## src/rtl/fpu_pkg.sv

```systemverilog
// fpu_pkg: shared types and format helpers for the floating-point unit.
package fpu_pkg;

    typedef enum logic [1:0] {
        OP_ADD  = 2'b00,
        OP_SUB  = 2'b01,
        OP_MUL  = 2'b10,
        OP_RSVD = 2'b11
    } fpu_op_e;

    typedef struct packed {
        logic invalid;
        logic overflow;
        logic underflow;
        logic inexact;
    } fpu_flags_t;

    function automatic int fmt_width(input int exp_w, input int mant_w);
        return 1 + exp_w + mant_w;
    endfunction

    function automatic int exp_bias(input int exp_w);
        return (1 << (exp_w - 1)) - 1;
    endfunction

    function automatic int exp_max(input int exp_w);
        return (1 << exp_w) - 1;
    endfunction

endpackage

```

## src/rtl/fpu_lzc.sv

```systemverilog
// fpu_lzc: leading-zero counter; an all-zero input reports WIDTH.
module fpu_lzc #(
    parameter int WIDTH = 27,
    parameter int CW    = $clog2(WIDTH + 1)
) (
    input  logic [WIDTH-1:0] value,
    output logic [CW-1:0]    count
);

    // Scan upward from the LSB so the highest set bit decides the count.
    always_comb begin
        count = CW'(WIDTH);
        for (int i = 0; i < WIDTH; i++) begin
            if (value[i]) count = CW'(WIDTH - 1 - i);
        end
    end

endmodule

```

## src/rtl/fpu_core.sv

```systemverilog
// fpu_core: multi-cycle add/sub/mul unit for IEEE-754-style binary formats.
// One operation in flight; subnormal inputs and results are flushed to zero.
module fpu_core
    import fpu_pkg::*;
#(
    parameter int EXP_W  = 8,
    parameter int MANT_W = 23
) (
    input  logic                    clock,
    input  logic                    reset,
    input  logic                    in_valid,
    output logic                    in_ready,
    input  logic [EXP_W+MANT_W:0]   op_a,
    input  logic [EXP_W+MANT_W:0]   op_b,
    input  logic [1:0]              op,
    output logic                    out_valid,
    input  logic                    out_ready,
    output logic [EXP_W+MANT_W:0]   result,
    output logic [3:0]              flags
);

    localparam int W   = fmt_width(EXP_W, MANT_W);
    localparam int SW  = MANT_W + 5;
    localparam int XW  = EXP_W + 2;
    localparam int LZW = $clog2(MANT_W + 5);

    localparam logic signed [XW-1:0] BIAS     = XW'(exp_bias(EXP_W));
    localparam logic signed [XW-1:0] EXP_SAT  = XW'(exp_max(EXP_W));
    localparam logic signed [XW-1:0] EXP_ONE  = XW'(1);
    localparam logic [EXP_W-1:0]     SHIFT_LIMIT = EXP_W'(MANT_W + 3);
    localparam logic [W-1:0]         QNAN     = {1'b0, {EXP_W{1'b1}}, 1'b1, {(MANT_W-1){1'b0}}};
    localparam logic [W-2:0]         INF_MAG  = {{EXP_W{1'b1}}, {MANT_W{1'b0}}};

    typedef enum logic [2:0] {
        IDLE, CLASSIFY, ALIGN, ADD, MUL, NORM, ROUND, DONE
    } state_e;

    state_e              state;
    logic [W-1:0]        a_r, b_r;
    fpu_op_e             op_r;
    logic                big_sign, small_sign;
    logic [EXP_W-1:0]    big_exp, small_exp;
    logic [MANT_W:0]     big_sig, small_sig;
    logic [MANT_W+3:0]   small_al;
    logic                w_sign;
    logic signed [XW-1:0] w_exp;
    logic [SW-1:0]       w_sig;

    logic                a_sign, b_sign_eff;
    logic [EXP_W-1:0]    a_exp, b_exp;
    logic [MANT_W-1:0]   a_frac, b_frac;
    logic                a_zero, b_zero, a_inf, b_inf, a_nan, b_nan, a_snan, b_snan;
    logic [MANT_W:0]     a_sig, b_sig;

    assign a_sign     = a_r[W-1];
    assign b_sign_eff = b_r[W-1] ^ (op_r == OP_SUB);
    assign a_exp      = a_r[W-2:MANT_W];
    assign b_exp      = b_r[W-2:MANT_W];
    assign a_frac     = a_r[MANT_W-1:0];
    assign b_frac     = b_r[MANT_W-1:0];
    assign a_zero     = (a_exp == '0);
    assign b_zero     = (b_exp == '0);
    assign a_inf      = (a_exp == '1) && (a_frac == '0);
    assign b_inf      = (b_exp == '1) && (b_frac == '0);
    assign a_nan      = (a_exp == '1) && (a_frac != '0);
    assign b_nan      = (b_exp == '1) && (b_frac != '0);
    assign a_snan     = a_nan && !a_frac[MANT_W-1];
    assign b_snan     = b_nan && !b_frac[MANT_W-1];
    assign a_sig      = a_zero ? '0 : {1'b1, a_frac};
    assign b_sig      = b_zero ? '0 : {1'b1, b_frac};

    logic        cls_special;
    logic [W-1:0] cls_result;
    fpu_flags_t  cls_flags;

    // Pick out NaN/infinity/reserved-op cases that skip the arithmetic path.
    always_comb begin
        cls_special = 1'b0;
        cls_result  = QNAN;
        cls_flags   = '0;
        if (op_r == OP_RSVD) begin
            cls_special       = 1'b1;
            cls_flags.invalid = 1'b1;
        end else if (a_nan || b_nan) begin
            cls_special       = 1'b1;
            cls_flags.invalid = a_snan || b_snan;
        end else if (op_r == OP_MUL) begin
            if ((a_inf && b_zero) || (a_zero && b_inf)) begin
                cls_special       = 1'b1;
                cls_flags.invalid = 1'b1;
            end else if (a_inf || b_inf) begin
                cls_special = 1'b1;
                cls_result  = {a_sign ^ b_sign_eff, INF_MAG};
            end
        end else begin
            if (a_inf && b_inf && (a_sign != b_sign_eff)) begin
                cls_special       = 1'b1;
                cls_flags.invalid = 1'b1;
            end else if (a_inf) begin
                cls_special = 1'b1;
                cls_result  = {a_sign, INF_MAG};
            end else if (b_inf) begin
                cls_special = 1'b1;
                cls_result  = {b_sign_eff, INF_MAG};
            end
        end
    end

    logic [EXP_W-1:0]  shift_amt;
    logic [MANT_W+3:0] small_ext, lost_mask, align_val;

    // Right-align the smaller significand, folding shifted-out bits into sticky.
    always_comb begin
        shift_amt = big_exp - small_exp;
        small_ext = {small_sig, 3'b000};
        lost_mask = ~({(MANT_W+4){1'b1}} << shift_amt);
        if (shift_amt >= SHIFT_LIMIT) begin
            align_val = {{(MANT_W+3){1'b0}}, |small_sig};
        end else begin
            align_val = (small_ext >> shift_amt)
                      | {{(MANT_W+3){1'b0}}, |(small_ext & lost_mask)};
        end
    end

    logic [SW-1:0] big_w, small_w, add_sig;
    logic          add_sign;

    // Signed-magnitude add; an exact zero is negative only when both inputs are.
    always_comb begin
        big_w   = {1'b0, big_sig, 3'b000};
        small_w = {1'b0, small_al};
        if (big_sign == small_sign) begin
            add_sig  = big_w + small_w;
            add_sign = big_sign;
        end else if (big_w >= small_w) begin
            add_sig  = big_w - small_w;
            add_sign = big_sign;
        end else begin
            add_sig  = small_w - big_w;
            add_sign = small_sign;
        end
        if (add_sig == '0) add_sign = big_sign & small_sign;
    end

    logic [2*MANT_W+1:0]  prod;
    logic [SW-1:0]        mul_sig;
    logic signed [XW-1:0] mul_exp;

    // Full significand product; bits below the round position collapse to sticky.
    always_comb begin
        prod    = {{(MANT_W+1){1'b0}}, big_sig} * {{(MANT_W+1){1'b0}}, small_sig};
        mul_sig = {prod[2*MANT_W+1:MANT_W-2], |prod[MANT_W-3:0]};
        mul_exp = $signed({2'b00, big_exp}) + $signed({2'b00, small_exp}) - BIAS;
    end

    logic [LZW-1:0]       lz;
    logic [SW-1:0]        norm_sig;
    logic signed [XW-1:0] norm_exp;

    fpu_lzc #(.WIDTH(MANT_W + 4)) u_lzc (
        .value (w_sig[SW-2:0]),
        .count (lz)
    );

    // Normalise: one-bit right shift on carry-out, otherwise left by leading zeros.
    always_comb begin
        if (w_sig[SW-1]) begin
            norm_sig = {1'b0, w_sig[SW-1:2], w_sig[1] | w_sig[0]};
            norm_exp = w_exp + EXP_ONE;
        end else begin
            norm_sig = w_sig << lz;
            norm_exp = w_exp - $signed({{(XW-LZW){1'b0}}, lz});
        end
    end

    logic                 guard, rnd, stk, round_up;
    logic [MANT_W+1:0]    mant_rnd;
    logic [MANT_W-1:0]    frac_fin;
    logic signed [XW-1:0] exp_rnd;
    logic [W-1:0]         rnd_result;
    fpu_flags_t           rnd_flags;

    // Round to nearest even, then saturate to infinity or flush to zero.
    always_comb begin
        guard    = w_sig[2];
        rnd      = w_sig[1];
        stk      = w_sig[0];
        round_up = guard & (rnd | stk | w_sig[3]);
        mant_rnd = {1'b0, w_sig[SW-2:3]} + {{(MANT_W+1){1'b0}}, round_up};
        if (mant_rnd[MANT_W+1]) begin
            frac_fin = mant_rnd[MANT_W:1];
            exp_rnd  = w_exp + EXP_ONE;
        end else begin
            frac_fin = mant_rnd[MANT_W-1:0];
            exp_rnd  = w_exp;
        end
        rnd_flags = '0;
        if (w_sig == '0) begin
            rnd_result = {w_sign, {(W-1){1'b0}}};
        end else if (exp_rnd >= EXP_SAT) begin
            rnd_result         = {w_sign, INF_MAG};
            rnd_flags.overflow = 1'b1;
            rnd_flags.inexact  = 1'b1;
        end else if (exp_rnd[XW-1] || (exp_rnd == '0)) begin
            rnd_result          = {w_sign, {(W-1){1'b0}}};
            rnd_flags.underflow = 1'b1;
            rnd_flags.inexact   = 1'b1;
        end else begin
            rnd_result        = {w_sign, exp_rnd[EXP_W-1:0], frac_fin};
            rnd_flags.inexact = guard | rnd | stk;
        end
    end

    // Control FSM stepping one operation through the datapath stages.
    always_ff @(posedge clock) begin
        if (reset) begin
            state     <= IDLE;
            in_ready  <= 1'b1;
            out_valid <= 1'b0;
            result    <= '0;
            flags     <= '0;
        end else begin
            case (state)
                IDLE: begin
                    if (in_valid && in_ready) begin
                        a_r      <= op_a;
                        b_r      <= op_b;
                        op_r     <= fpu_op_e'(op);
                        in_ready <= 1'b0;
                        state    <= CLASSIFY;
                    end
                end
                CLASSIFY: begin
                    if (cls_special) begin
                        result    <= cls_result;
                        flags     <= cls_flags;
                        out_valid <= 1'b1;
                        state     <= DONE;
                    end else begin
                        if (a_exp >= b_exp) begin
                            big_sign   <= a_sign;
                            big_exp    <= a_exp;
                            big_sig    <= a_sig;
                            small_sign <= b_sign_eff;
                            small_exp  <= b_exp;
                            small_sig  <= b_sig;
                        end else begin
                            big_sign   <= b_sign_eff;
                            big_exp    <= b_exp;
                            big_sig    <= b_sig;
                            small_sign <= a_sign;
                            small_exp  <= a_exp;
                            small_sig  <= a_sig;
                        end
                        w_sign <= a_sign ^ b_sign_eff;
                        state  <= (op_r == OP_MUL) ? MUL : ALIGN;
                    end
                end
                ALIGN: begin
                    small_al <= align_val;
                    state    <= ADD;
                end
                ADD: begin
                    w_sig  <= add_sig;
                    w_sign <= add_sign;
                    w_exp  <= $signed({2'b00, big_exp});
                    state  <= NORM;
                end
                MUL: begin
                    w_sig <= mul_sig;
                    w_exp <= mul_exp;
                    state <= NORM;
                end
                NORM: begin
                    w_sig <= norm_sig;
                    w_exp <= norm_exp;
                    state <= ROUND;
                end
                ROUND: begin
                    result    <= rnd_result;
                    flags     <= rnd_flags;
                    out_valid <= 1'b1;
                    state     <= DONE;
                end
                DONE: begin
                    if (out_ready) begin
                        out_valid <= 1'b0;
                        in_ready  <= 1'b1;
                        state     <= IDLE;
                    end
                end
                default: state <= IDLE;
            endcase
        end
    end

endmodule

```

## config.mk

```make
export PLATFORM = asap7
export DESIGN_NAME = fpu_core
export DESIGN_NICKNAME = d
export VERILOG_FILES = /design/src/rtl/fpu_pkg.sv /design/src/rtl/fpu_lzc.sv /design/src/rtl/fpu_core.sv
export SDC_FILE = /design/constraint.sdc
export NUM_CORES = 2
export LEC_CHECK = 0
export ABC_AREA = 1
export ABC_CLOCK_PERIOD_IN_PS = 720
export BUFFER_PORTS_ARGS = -buffer_cell BUFx3_ASAP7_75t_R
export CELL_PAD_IN_SITES_DETAIL_PLACEMENT = 0
export CELL_PAD_IN_SITES_GLOBAL_PLACEMENT = 1
export CORE_MARGIN = 1
export CORE_UTILIZATION = 30
export CORNER = BC
export CTS_CLUSTER_DIAMETER = 30
export DETAILED_ROUTE_END_ITERATION = 8
export PLACE_DENSITY = 0.57
export SLEW_MARGIN = 20
export SYNTH_ARGS = -nofsm -noshare
export SYNTH_HDL_FRONTEND = slang
export SYNTH_SLANG_ARGS = --single-unit
```

## constraint.sdc

```tcl
# times in ps, capacitances in fF
create_clock -name clock -period 720 [get_ports clock]
set_clock_uncertainty 20 [all_clocks]
set_input_delay 72 -clock clock [delete_from_list [all_inputs] [get_ports clock]]
set_output_delay 72 -clock clock [all_outputs]
set_load 0.5 [all_outputs]
```

## asap7_excerpts/config.mk

```make
# Some lines of asap7/config.mk
# The design's config.mk overrides what is set with ?=.
export DONT_USE_CELLS          = *x1p*_ASAP7* *xp*_ASAP7*
export DONT_USE_CELLS          += SDF* ICG*
export MIN_ROUTING_LAYER       ?= M2
export MIN_CLK_ROUTING_LAYER   ?= M4
export MAX_ROUTING_LAYER       ?= M7
```

## asap7_excerpts/tech.lef

```lef
# Some lines of asap7/lef/asap7_tech_1x_201209.lef
LAYER M1
  TYPE ROUTING ;
  DIRECTION VERTICAL ;
  PITCH 0.036 ;
  WIDTH 0.018 ;
END M1
LAYER M2
  TYPE ROUTING ;
  DIRECTION HORIZONTAL ;
  WIDTH 0.018 ;
  PITCH 0.045 0.036 ;
END M2
LAYER M3
  TYPE ROUTING ;
  DIRECTION VERTICAL ;
  PITCH 0.036 ;
  WIDTH 0.018 ;
END M3
LAYER M4
  TYPE ROUTING ;
  DIRECTION HORIZONTAL ;
  PITCH 0.048 ;
  WIDTH 0.024 ;
END M4
LAYER M5
  TYPE ROUTING ;
  DIRECTION VERTICAL ;
  PITCH 0.048 ;
  WIDTH 0.024 ;
END M5
LAYER M6
  TYPE ROUTING ;
  DIRECTION HORIZONTAL ;
  PITCH 0.064 ;
  WIDTH 0.032 ;
END M6
LAYER M7
  TYPE ROUTING ;
  DIRECTION VERTICAL ;
  PITCH 0.064 ;
  WIDTH 0.032 ;
  TYPE ROUTING ;
  DIRECTION VERTICAL ;
END M7
# Some lines of asap7/lef/asap7sc7p5t_28_R_1x_220121a.lef
SITE asap7sc7p5t
  CLASS CORE ;
  SIZE 0.054 BY 0.270 ;
END asap7sc7p5t
```

## asap7_excerpts/setRC.tcl

```tcl
# Some lines of asap7/setRC.tcl
# Resistance in kohm and capacitance in fF, per um of wire. Final timing uses extracted values instead.
set_layer_rc -layer M2 -resistance 4.62311E-02 -capacitance 1.84542E-01
set_layer_rc -layer M3 -resistance 3.63251E-02 -capacitance 1.53955E-01
set_layer_rc -layer M4 -resistance 2.03083E-02 -capacitance 1.89434E-01
set_layer_rc -layer M5 -resistance 1.93005E-02 -capacitance 1.71593E-01
set_layer_rc -layer M6 -resistance 1.18619E-02 -capacitance 1.76146E-01
set_layer_rc -layer M7 -resistance 1.25311E-02 -capacitance 1.47030E-01
set_wire_rc -signal -resistance 3.23151E-02 -capacitance 1.73323E-01
set_wire_rc -clock -resistance 5.13971E-02 -capacitance 1.44549E-01
```

## asap7_excerpts/cells.lib

```liberty
/* Excerpt of the cell library that the flow read, with its values unchanged. Cells: for some kinds
   of gate, the type with the most total area after synthesis. Some cells of the worst setup path
   after layout are included. Delay tables are given for some arcs of that path, cut to the rows and
   columns near its slews and loads. Of an arc's conditions, only those that set its delay on the
   path are kept. Units and nominal conditions, the same in each file, are given once. Other cells,
   attributes and tables are omitted. */
/* asap7/lib/NLDM/asap7sc7p5t_AO_RVT_FF_nldm_211120.lib.gz */
library (asap7sc7p5t_AO_RVT_FF_nldm_211120) {
  delay_model : table_lookup;
  capacitive_load_unit (1,ff);
  leakage_power_unit : "1pW";
  time_unit : "1ps";
  voltage_unit : "1V";
  nom_temperature : 0;
  nom_voltage : 0.77;
  operating_conditions (PVT_0P77V_0C) {
    process : 1;
    temperature : 0;
    voltage : 0.77;
  }
  lu_table_template (delay_template_7x7_x1) {
    variable_1 : input_net_transition;
    variable_2 : total_output_net_capacitance;
  }
  cell (AOI22x1_ASAP7_75t_R) {
    area : 0.1458;
    pin (Y) {
      direction : output;
      function : "(!A1 * !B1) + (!A1 * !B2) + (!A2 * !B1) + (!A2 * !B2)";
      max_capacitance : 46.08;
      timing () {
        related_pin : "A2";
        timing_sense : negative_unate;
        timing_type : combinational;
        when : "(A1 * !B1 * B2)";
        cell_rise (delay_template_7x7_x1) {
          index_1 ("10, 20, 40");
          index_2 ("0.72, 1.44, 2.88, 5.76");
          values ( \
            "9.84388, 11.6912, 15.4806, 22.9356", \
            "12.3143, 14.6556, 18.6225, 25.9836", \
            "15.7947, 18.8215, 23.9511, 32.3951" \
          );
        }
      }
    }
    pin (A1) {
      direction : input;
      capacitance : 1.19891;
      rise_capacitance : 1.19891;
      fall_capacitance : 1.18192;
    }
    pin (A2) {
      direction : input;
      capacitance : 1.33496;
      rise_capacitance : 1.33496;
      fall_capacitance : 1.33453;
    }
    pin (B1) {
      direction : input;
      capacitance : 1.10319;
      rise_capacitance : 1.10246;
      fall_capacitance : 1.10319;
    }
    pin (B2) {
      direction : input;
      capacitance : 1.24856;
      rise_capacitance : 1.23395;
      fall_capacitance : 1.24856;
    }
  }
}
/* asap7/lib/NLDM/asap7sc7p5t_INVBUF_RVT_FF_nldm_220122.lib.gz */
library (asap7sc7p5t_INVBUF_RVT_FF_nldm_211120) {
  lu_table_template (delay_template_7x7_x1) {
    variable_1 : input_net_transition;
    variable_2 : total_output_net_capacitance;
  }
  cell (BUFx6f_ASAP7_75t_R) {
    area : 0.1458;
    pin (Y) {
      direction : output;
      function : "A";
      max_capacitance : 184.32;
      timing () {
        related_pin : "A";
        timing_sense : positive_unate;
        timing_type : combinational;
        cell_fall (delay_template_7x7_x1) {
          index_1 ("5, 10, 20, 40, 80");
          index_2 ("2.88, 5.76, 11.52");
          values ( \
            "11.6621, 13.293, 16.0337", \
            "13.3651, 14.9841, 17.745", \
            "16.4406, 18.0847, 20.795", \
            "20.8547, 22.59, 25.426", \
            "27.0463, 28.9333, 31.9833" \
          );
        }
      }
    }
    pin (A) {
      direction : input;
      capacitance : 1.33316;
      rise_capacitance : 1.33316;
      fall_capacitance : 1.32962;
    }
  }
  cell (INVx1_ASAP7_75t_R) {
    area : 0.04374;
    leakage_power () {
      value : 32.6162;
    }
    pin (Y) {
      direction : output;
      function : "!A";
      max_capacitance : 46.08;
    }
    pin (A) {
      direction : input;
      capacitance : 0.683716;
      rise_capacitance : 0.683678;
      fall_capacitance : 0.683716;
    }
  }
  cell (INVx2_ASAP7_75t_R) {
    area : 0.05832;
    pin (Y) {
      direction : output;
      function : "!A";
      max_capacitance : 92.16;
      timing () {
        related_pin : "A";
        timing_sense : negative_unate;
        timing_type : combinational;
        cell_rise (delay_template_7x7_x1) {
          index_1 ("10, 20");
          index_2 ("1.44, 2.88, 5.76");
          values ( \
            "6.27745, 8.52927, 12.3304", \
            "8.25895, 11.2629, 15.8389" \
          );
        }
      }
    }
    pin (A) {
      direction : input;
      capacitance : 1.32045;
      rise_capacitance : 1.31949;
      fall_capacitance : 1.32045;
    }
  }
}
/* asap7/lib/NLDM/asap7sc7p5t_SIMPLE_RVT_FF_nldm_211120.lib.gz */
library (asap7sc7p5t_SIMPLE_RVT_FF_nldm_250407) {
  lu_table_template (delay_template_7x7) {
    variable_1 : input_net_transition;
    variable_2 : total_output_net_capacitance;
  }
  cell (FAx1_ASAP7_75t_R) {
    area : 0.20412;
    cell_leakage_power : 145.43;
    leakage_power () {
      value : 145.43;
    }
    pin (CON) {
      direction : output;
      function : "(!A * !B) + (!A * !CI) + (!B * !CI)";
      max_capacitance : 46.08;
    }
    pin (SN) {
      direction : output;
      function : "(A * B * !CI) + (A * !B * CI) + (!A * B * CI) + (!A * !B * !CI)";
      max_capacitance : 46.08;
    }
    pin (A) {
      direction : input;
      capacitance : 2.04328;
      rise_capacitance : 2.04328;
      fall_capacitance : 2.0414;
    }
    pin (B) {
      direction : input;
      capacitance : 2.24198;
      rise_capacitance : 2.23871;
      fall_capacitance : 2.24198;
    }
    pin (CI) {
      direction : input;
      capacitance : 1.65129;
      rise_capacitance : 1.64904;
      fall_capacitance : 1.65129;
    }
  }
  cell (NOR2x1_ASAP7_75t_R) {
    area : 0.08748;
    cell_leakage_power : 45.8729;
    leakage_power () {
      value : 45.8729;
    }
    pin (Y) {
      direction : output;
      function : "(!A * !B)";
      max_capacitance : 46.08;
    }
    pin (A) {
      direction : input;
      capacitance : 1.08944;
      rise_capacitance : 1.05275;
      fall_capacitance : 1.08944;
    }
    pin (B) {
      direction : input;
      capacitance : 1.10419;
      rise_capacitance : 1.10419;
      fall_capacitance : 1.10223;
    }
  }
  cell (XNOR2x2_ASAP7_75t_R) {
    area : 0.16038;
    pin (Y) {
      direction : output;
      function : "(A * B) + (!A * !B)";
      max_capacitance : 92.16;
      timing () {
        related_pin : "B";
        timing_sense : negative_unate;
        timing_type : combinational;
        when : "!A";
        cell_fall (delay_template_7x7) {
          index_1 ("5, 10");
          index_2 ("1.44, 2.88");
          values ( \
            "24.56, 27.1547", \
            "25.7601, 28.3497" \
          );
        }
      }
    }
    pin (A) {
      direction : input;
      capacitance : 1.08224;
      rise_capacitance : 1.07583;
      fall_capacitance : 1.08224;
    }
    pin (B) {
      direction : input;
      capacitance : 1.01434;
      rise_capacitance : 1.01434;
      fall_capacitance : 0.918217;
    }
  }
  cell (XOR2x2_ASAP7_75t_R) {
    area : 0.16038;
    cell_leakage_power : 157.72;
    leakage_power () {
      value : 157.72;
    }
    pin (Y) {
      direction : output;
      function : "(A * !B) + (!A * B)";
      max_capacitance : 92.16;
    }
    pin (A) {
      direction : input;
      capacitance : 0.995826;
      rise_capacitance : 0.918719;
      fall_capacitance : 0.995826;
    }
    pin (B) {
      direction : input;
      capacitance : 1.08174;
      rise_capacitance : 1.08174;
      fall_capacitance : 1.0752;
    }
  }
}
/* asap7/lib/NLDM/asap7sc7p5t_SEQ_RVT_FF_nldm_220123.lib */
library (asap7sc7p5t_SEQ_RVT_FF_nldm_220123) {
  cell (DFFHQNx1_ASAP7_75t_R) {
    area : 0.2916;
    leakage_power () {
      value : 150.698;
    }
    pin (QN) {
      direction : output;
      function : "IQN";
      max_capacitance : 46.08;
    }
    pin (CLK) {
      direction : input;
      capacitance : 0.52201;
      rise_capacitance : 0.517449;
      fall_capacitance : 0.52201;
    }
    pin (D) {
      direction : input;
      capacitance : 0.62135;
      rise_capacitance : 0.62135;
      fall_capacitance : 0.619256;
    }
    ff (IQN,IQNN) {
      clocked_on : "CLK";
      next_state : "!D";
    }
  }
}
```

The excerpt's cells in the synthesized netlist

Cells by type:

| cell             | count | area of all instances (um2) |
|---|---|---|
| FAx1             | 483   | 98.590 |
| NOR2x1           | 883   | 77.245 |
| DFFHQNx1         | 239   | 69.692 |
| INVx1            | 1234  | 53.975 |
| XOR2x2           | 238   | 38.170 |
| XNOR2x2          | 29    | 4.651 |
| AOI22x1          | 25    | 3.645 |
| BUFx6f           | 4     | 0.583 |
| INVx2            | 2     | 0.117 |
| other types (37) | 2382  | 237.610 |
| all cells        | 5519  | 584.279 |

Worst setup path after layout, arc by arc

Loads are pin plus wire capacitance. Wire resistance can move a delay away from a plain table lookup.

Kind: reg2reg
Clock arrival at the launching flip-flop: 68.4 ps

Arcs:

| cell           | pins      | transitions  | input wire delay (ps) | input transition (ps) | fanout | load (fF) | cell delay (ps) |
|---|---|---|---|---|---|---|---|
| DFFHQNx1       | CLK to QN | rise to fall | 0.0                   | 14.3                  | 2      | 2.13      | 41.2 |
| BUFx6f         | A to Y    | fall to fall | 0.2                   | 21.4                  | 8      | 10.73     | 19.0 |
| BUFx3          | A to Y    | fall to fall | 2.1                   | 15.9                  | 1      | 1.38      | 15.5 |
| BUFx6f         | A to Y    | fall to fall | 0.1                   | 5.9                   | 2      | 3.05      | 12.0 |
| NOR2x2         | B to Y    | fall to rise | 0.3                   | 6.1                   | 1      | 1.17      | 6.0 |
| XOR2x2         | B to Y    | rise to rise | 0.1                   | 9.9                   | 2      | 2.24      | 26.8 |
| XOR2x2         | B to Y    | rise to rise | 0.2                   | 11.5                  | 1      | 2.65      | 27.8 |
| FAx1           | B to CON  | rise to fall | 0.5                   | 12.9                  | 2      | 2.27      | 20.9 |
| FAx1           | CON to SN | fall to rise | 0.0                   | 31.1                  | 1      | 0.79      | 15.3 |
| INVx1          | A to Y    | rise to fall | 0.1                   | 26.7                  | 2      | 1.86      | 12.4 |
| XOR2x2         | A to Y    | fall to rise | 0.1                   | 15.8                  | 2      | 1.96      | 27.3 |
| XOR2x2         | B to Y    | rise to rise | 0.2                   | 10.9                  | 1      | 2.09      | 26.8 |
| (+12 left out) | --        | --           | --                    | --                    | --     | --        | -- |
| AOI22x1        | A2 to Y   | fall to rise | 0.2                   | 12.4                  | 2      | 1.67      | 12.9 |
| AO21x1         | A1 to Y   | rise to rise | 0.2                   | 17.4                  | 1      | 2.15      | 18.3 |
| AO21x2         | A2 to Y   | rise to rise | 0.7                   | 16.7                  | 2      | 2.72      | 20.3 |
| AOI21x1        | A1 to Y   | rise to fall | 0.6                   | 12.8                  | 2      | 2.65      | 12.4 |
| INVx2          | A to Y    | fall to rise | 0.5                   | 17.4                  | 3      | 3.22      | 10.8 |
| AO21x2         | A2 to Y   | rise to rise | 0.9                   | 14.5                  | 2      | 3.32      | 20.4 |
| AO21x2         | A2 to Y   | rise to rise | 1.3                   | 15.3                  | 2      | 4.30      | 22.2 |
| BUFx6f         | A to Y    | rise to rise | 0.6                   | 17.8                  | 4      | 3.67      | 15.0 |
| AO21x1         | A1 to Y   | rise to rise | 0.7                   | 7.9                   | 1      | 1.06      | 13.9 |
| XNOR2x2        | B to Y    | rise to fall | 0.1                   | 9.6                   | 1      | 1.29      | 25.4 |
| OA21x2         | A1 to Y   | fall to fall | 0.2                   | 8.5                   | 1      | 3.12      | 20.3 |
| AOI21x1        | A1 to Y   | fall to rise | 0.8                   | 16.8                  | 1      | 0.69      | 8.9 |

Arrival: 752.8 ps
Data required time: 753.1 ps
Path slack: 0.3 ps

==> flow_metrics.py <==
metrics = {
    "finish": {
        "n_fill_cell": 9725,
        "seqCellArea_um2": 69.8,
        "area_growth_syn_to_layout_pct": 9.09,
        "drive_gt1_share_pct": 24.2,
        "final_nets": 6324,
        "fin_area_um2": 637,
        "multiInputGateArea_um2": 439,
        "antenna_cells": 0,
    },
    "synth": {
        "synth_top_cell_area_share_pct": 16.9,
        "synth.distinct_cells": 46,
        "syn_area_um2": 584,
        "ys_seq_area_share_pct": 11.9,
        "avgSynthCellArea_um2": 0.106,
        "synthesis.instances": 5519,
        "synthArstFlopShare_pct": 0,
        "synth_warnings": 1,
        "synth_top_area_cell": "FAx1",
        "synth_ff_type": "DFFHQNx1",
        "synth_area_leaders": "FAx1 (17%), NOR2x1 (13%), DFFHQNx1 (12%)",
        "syn_nets": 6072,
        "ys_seq_elements": 239,
    },
    "drt": {
        "firstDrtPassIters": 4,
        "wl_per_cell_um": 2.80,
        "first_iter_violations": 1041,
        "via_count": 44700,
        "wirelength_um": 17400,
        "antenna_left": 0,
        "via_per_inst": 7.22,
        "route.detailed.drc": 0,
    },
    "sta": {
        "fmax_mhz": 1390,
        "period_share_pct": 100,
        "setup_violations": 0,
        "slew_headroom_pct": 31.0,
        "min_period_ps": 720,
        "finalMaxSlewViolations": 0,
        "hold_viol_final": 0,
        "worstMarginPinSlew_ps": 221,
        "rsz0062_at_grt": "true",
    },
    "cts": {
        "clk_latency_ps": 72,
        "cts.clk_slew.worst_paths_ps": 20,
        "cts.htree.levels": 1,
        "cts_buffer_depth": 3,
        "cts_tree": "done",
        "cts_buffers": 18,
        "cts-root-buf": "BUFx16f",
        "clock-sinks": 239,
    },
    "floorplanning": {
        "die_height_um": 46.1,
        "num_rows": 163,
        "design.core.area_um2": 1940,
        "start_util_pct": 30.1,
        "die_area_um2": 2130,
        "ios": 108,
        "die_x_um": 46.1,
    },
    "setup_path": {
        "slowest_delay_ps": 41,
        "cp_slowest_cell": "DFFHQNx1",
        "startpoint": "small_sig[4]",
        "r2r-start": "small_sig[4]",
        "worst_setup_path_end_kind": "flip-flop",
        "crit_required_ps": 753,
        "criticalPathCategory": "flip-flop to flip-flop",
        "cpMostUsedCell": "XOR2x2",
        "startpoint_type": "flip-flop",
        "arrival_ps": 753,
        "critPathMaxFanout": 8,
    },
    "worst_hold_path": {
        "min_path_type": "input port to flip-flop",
        "min-delay-start": "op_a[23]",
    },
    "placement": {
        "dpl.hpwl_um": 14500,
        "place_area_um2": 608,
        "port_buffers": 107,
        "gp_congestion": 0.604,
    },
    "grt": {
        "grt_max_degree": 75,
        "grt.overflow.total": 0,
        "grt_pass1_vias": 40700,
        "grt_pass1_wl_um": 25300,
        "grt_util_all_layers_pct": 9.72,
    },
    "run": {
        "max_cap_viol_count": 0,
    },
    "run_status": {
        "status": "complete, no violations",
    },
}
[worst paths after layout]
path              cells past startpoint  slack [ps]         to
hold reg to reg                       1          21   w_exp[3]
setup reg to reg                     33         0.3  w_sig[14]
hold / removal                        3           4    a_r[23]
setup / recovery                     33         0.3  w_sig[14]
[cell families after synthesis]
kind of cell,Yosys count,synth area share [%]
xor gates and xnor gates,267,7.33
buffers and inverters,1545,13.3
AOI/OAI and AO/OA,1190,22.0
and+or+nand+nor,1781,28.3
adders and majority gates,497,17.2
DFF,239,11.9
[per-stage QoR]
stage / setup TNS (ps) / hold WS, ps / setup slack [ps] / util, % / cells
5_1_grt: -267 / 2.95 / -27.1 / 32.9 / 6191
4_1_cts: -1.38 / 0.00726 / -1.38 / 32.4 / 6133
3_3_place_gp: -158 / 20.6 / -18.6 / 31.4 / 5974
6_report: 0 / 3.81 / 0.296 / 32.9 / 6191
3_5_place_dp: -172 / 20.4 / -18.6 / 31.4 / 5976
2_1_floorplan: 0 / 18.9 / 1.71 / - / 5519
[sequential cells by signal, indices dropped and copies added, names as in the netlist]
register,cells
op_r,2
small_al,27
state,3
w_exp,10
big_sig,24
small_sign,1
flags,4
b_r,32
small_sig,24
big_sign,1
out_valid,1
a_r,32
small_exp,8
result,32
w_sign,1
in_ready,1
big_exp,8
w_sig,28
[cell type report]
type,count,share of cell area [%]
Multi-Input combinational cell,3735,68.9
Sequential cell,239,10.9
Inverter,1237,8.52
Timing Repair Buffer,540,8.18
Tap cell,408,1.87
Clock buffer,23,1.35
Clock inverter,9,0.265
[critical path: cells and delay by family (launching register included)]
family                   cells  cell delay (ps)
AO/OA/AOI/OAI               13              204
XOR/XNOR                     6              160
buffers and inverters        8              117
adder cells (fa/ha/maj)      3               94
AND/OR/NAND/NOR              3               55
flip-flops                   1               41
[cell usage after synthesis, drive strengths merged (15+ instances only)]
cell,n
AO22,37
AOI21,238
FA,483
OR2,16
INV,1237
BUF,308
XNOR2,29
AND5,15
AO21,396
NAND3,55
AND3,117
NOR2,887
AOI22,25
OAI21,167
AND2,225
AND4,17
OA211,24
OA21,197
DFFHQN,239
NAND2,408
XOR2,238
AO32,45
AO221,24
[repair_timing]
item,4_1_cts,5_1_grt
hold endpoints to repair,66,0
endpoints found under the setup margin,20,24
hold buffers,75,0
pin swaps,90,126
gates cloned,0,0
setup buffers,50,62
resized for setup,21,66
[layout by cell type, fill, tap and decap left out, types with 15 or more instances in the layout]
cell type     n
NOR2x1      859
AND4x1       17
AOI22x1      25
AND5x1       15
AOI21x1     238
OA21x2      197
NAND3x2      20
BUFx6f       80
AO221x1      24
OR2x2        16
FAx1        483
XNOR2x2      29
XOR2x2      238
BUFx3       370
NAND2x1     404
AND2x2      222
OAI21x1     167
BUFx24       16
NAND3x1      35
DFFHQNx1    235
INVx1      1228
BUFx2        76
AND3x1      113
NOR2x2       28
AO32x1       45
AO21x1      387
AO22x1       37
OA211x2      24
[layer usage]
metal	track usage [%]	part of all wire [%]	vias to the layer above	wire, um
M1	-	-	16300	-
M2	24.3	42	26000	7250
M3	20.2	50	2205	8620
M4	1.83	7.6	137	1320
M5	0.538	0.95	2	165
M6	0	0	2	0
M7	0	0.0058	-	1
Power is left out: the tool's default activity adds up to more than one toggle a clock period on the data nets, which glitch-free logic cannot reach.
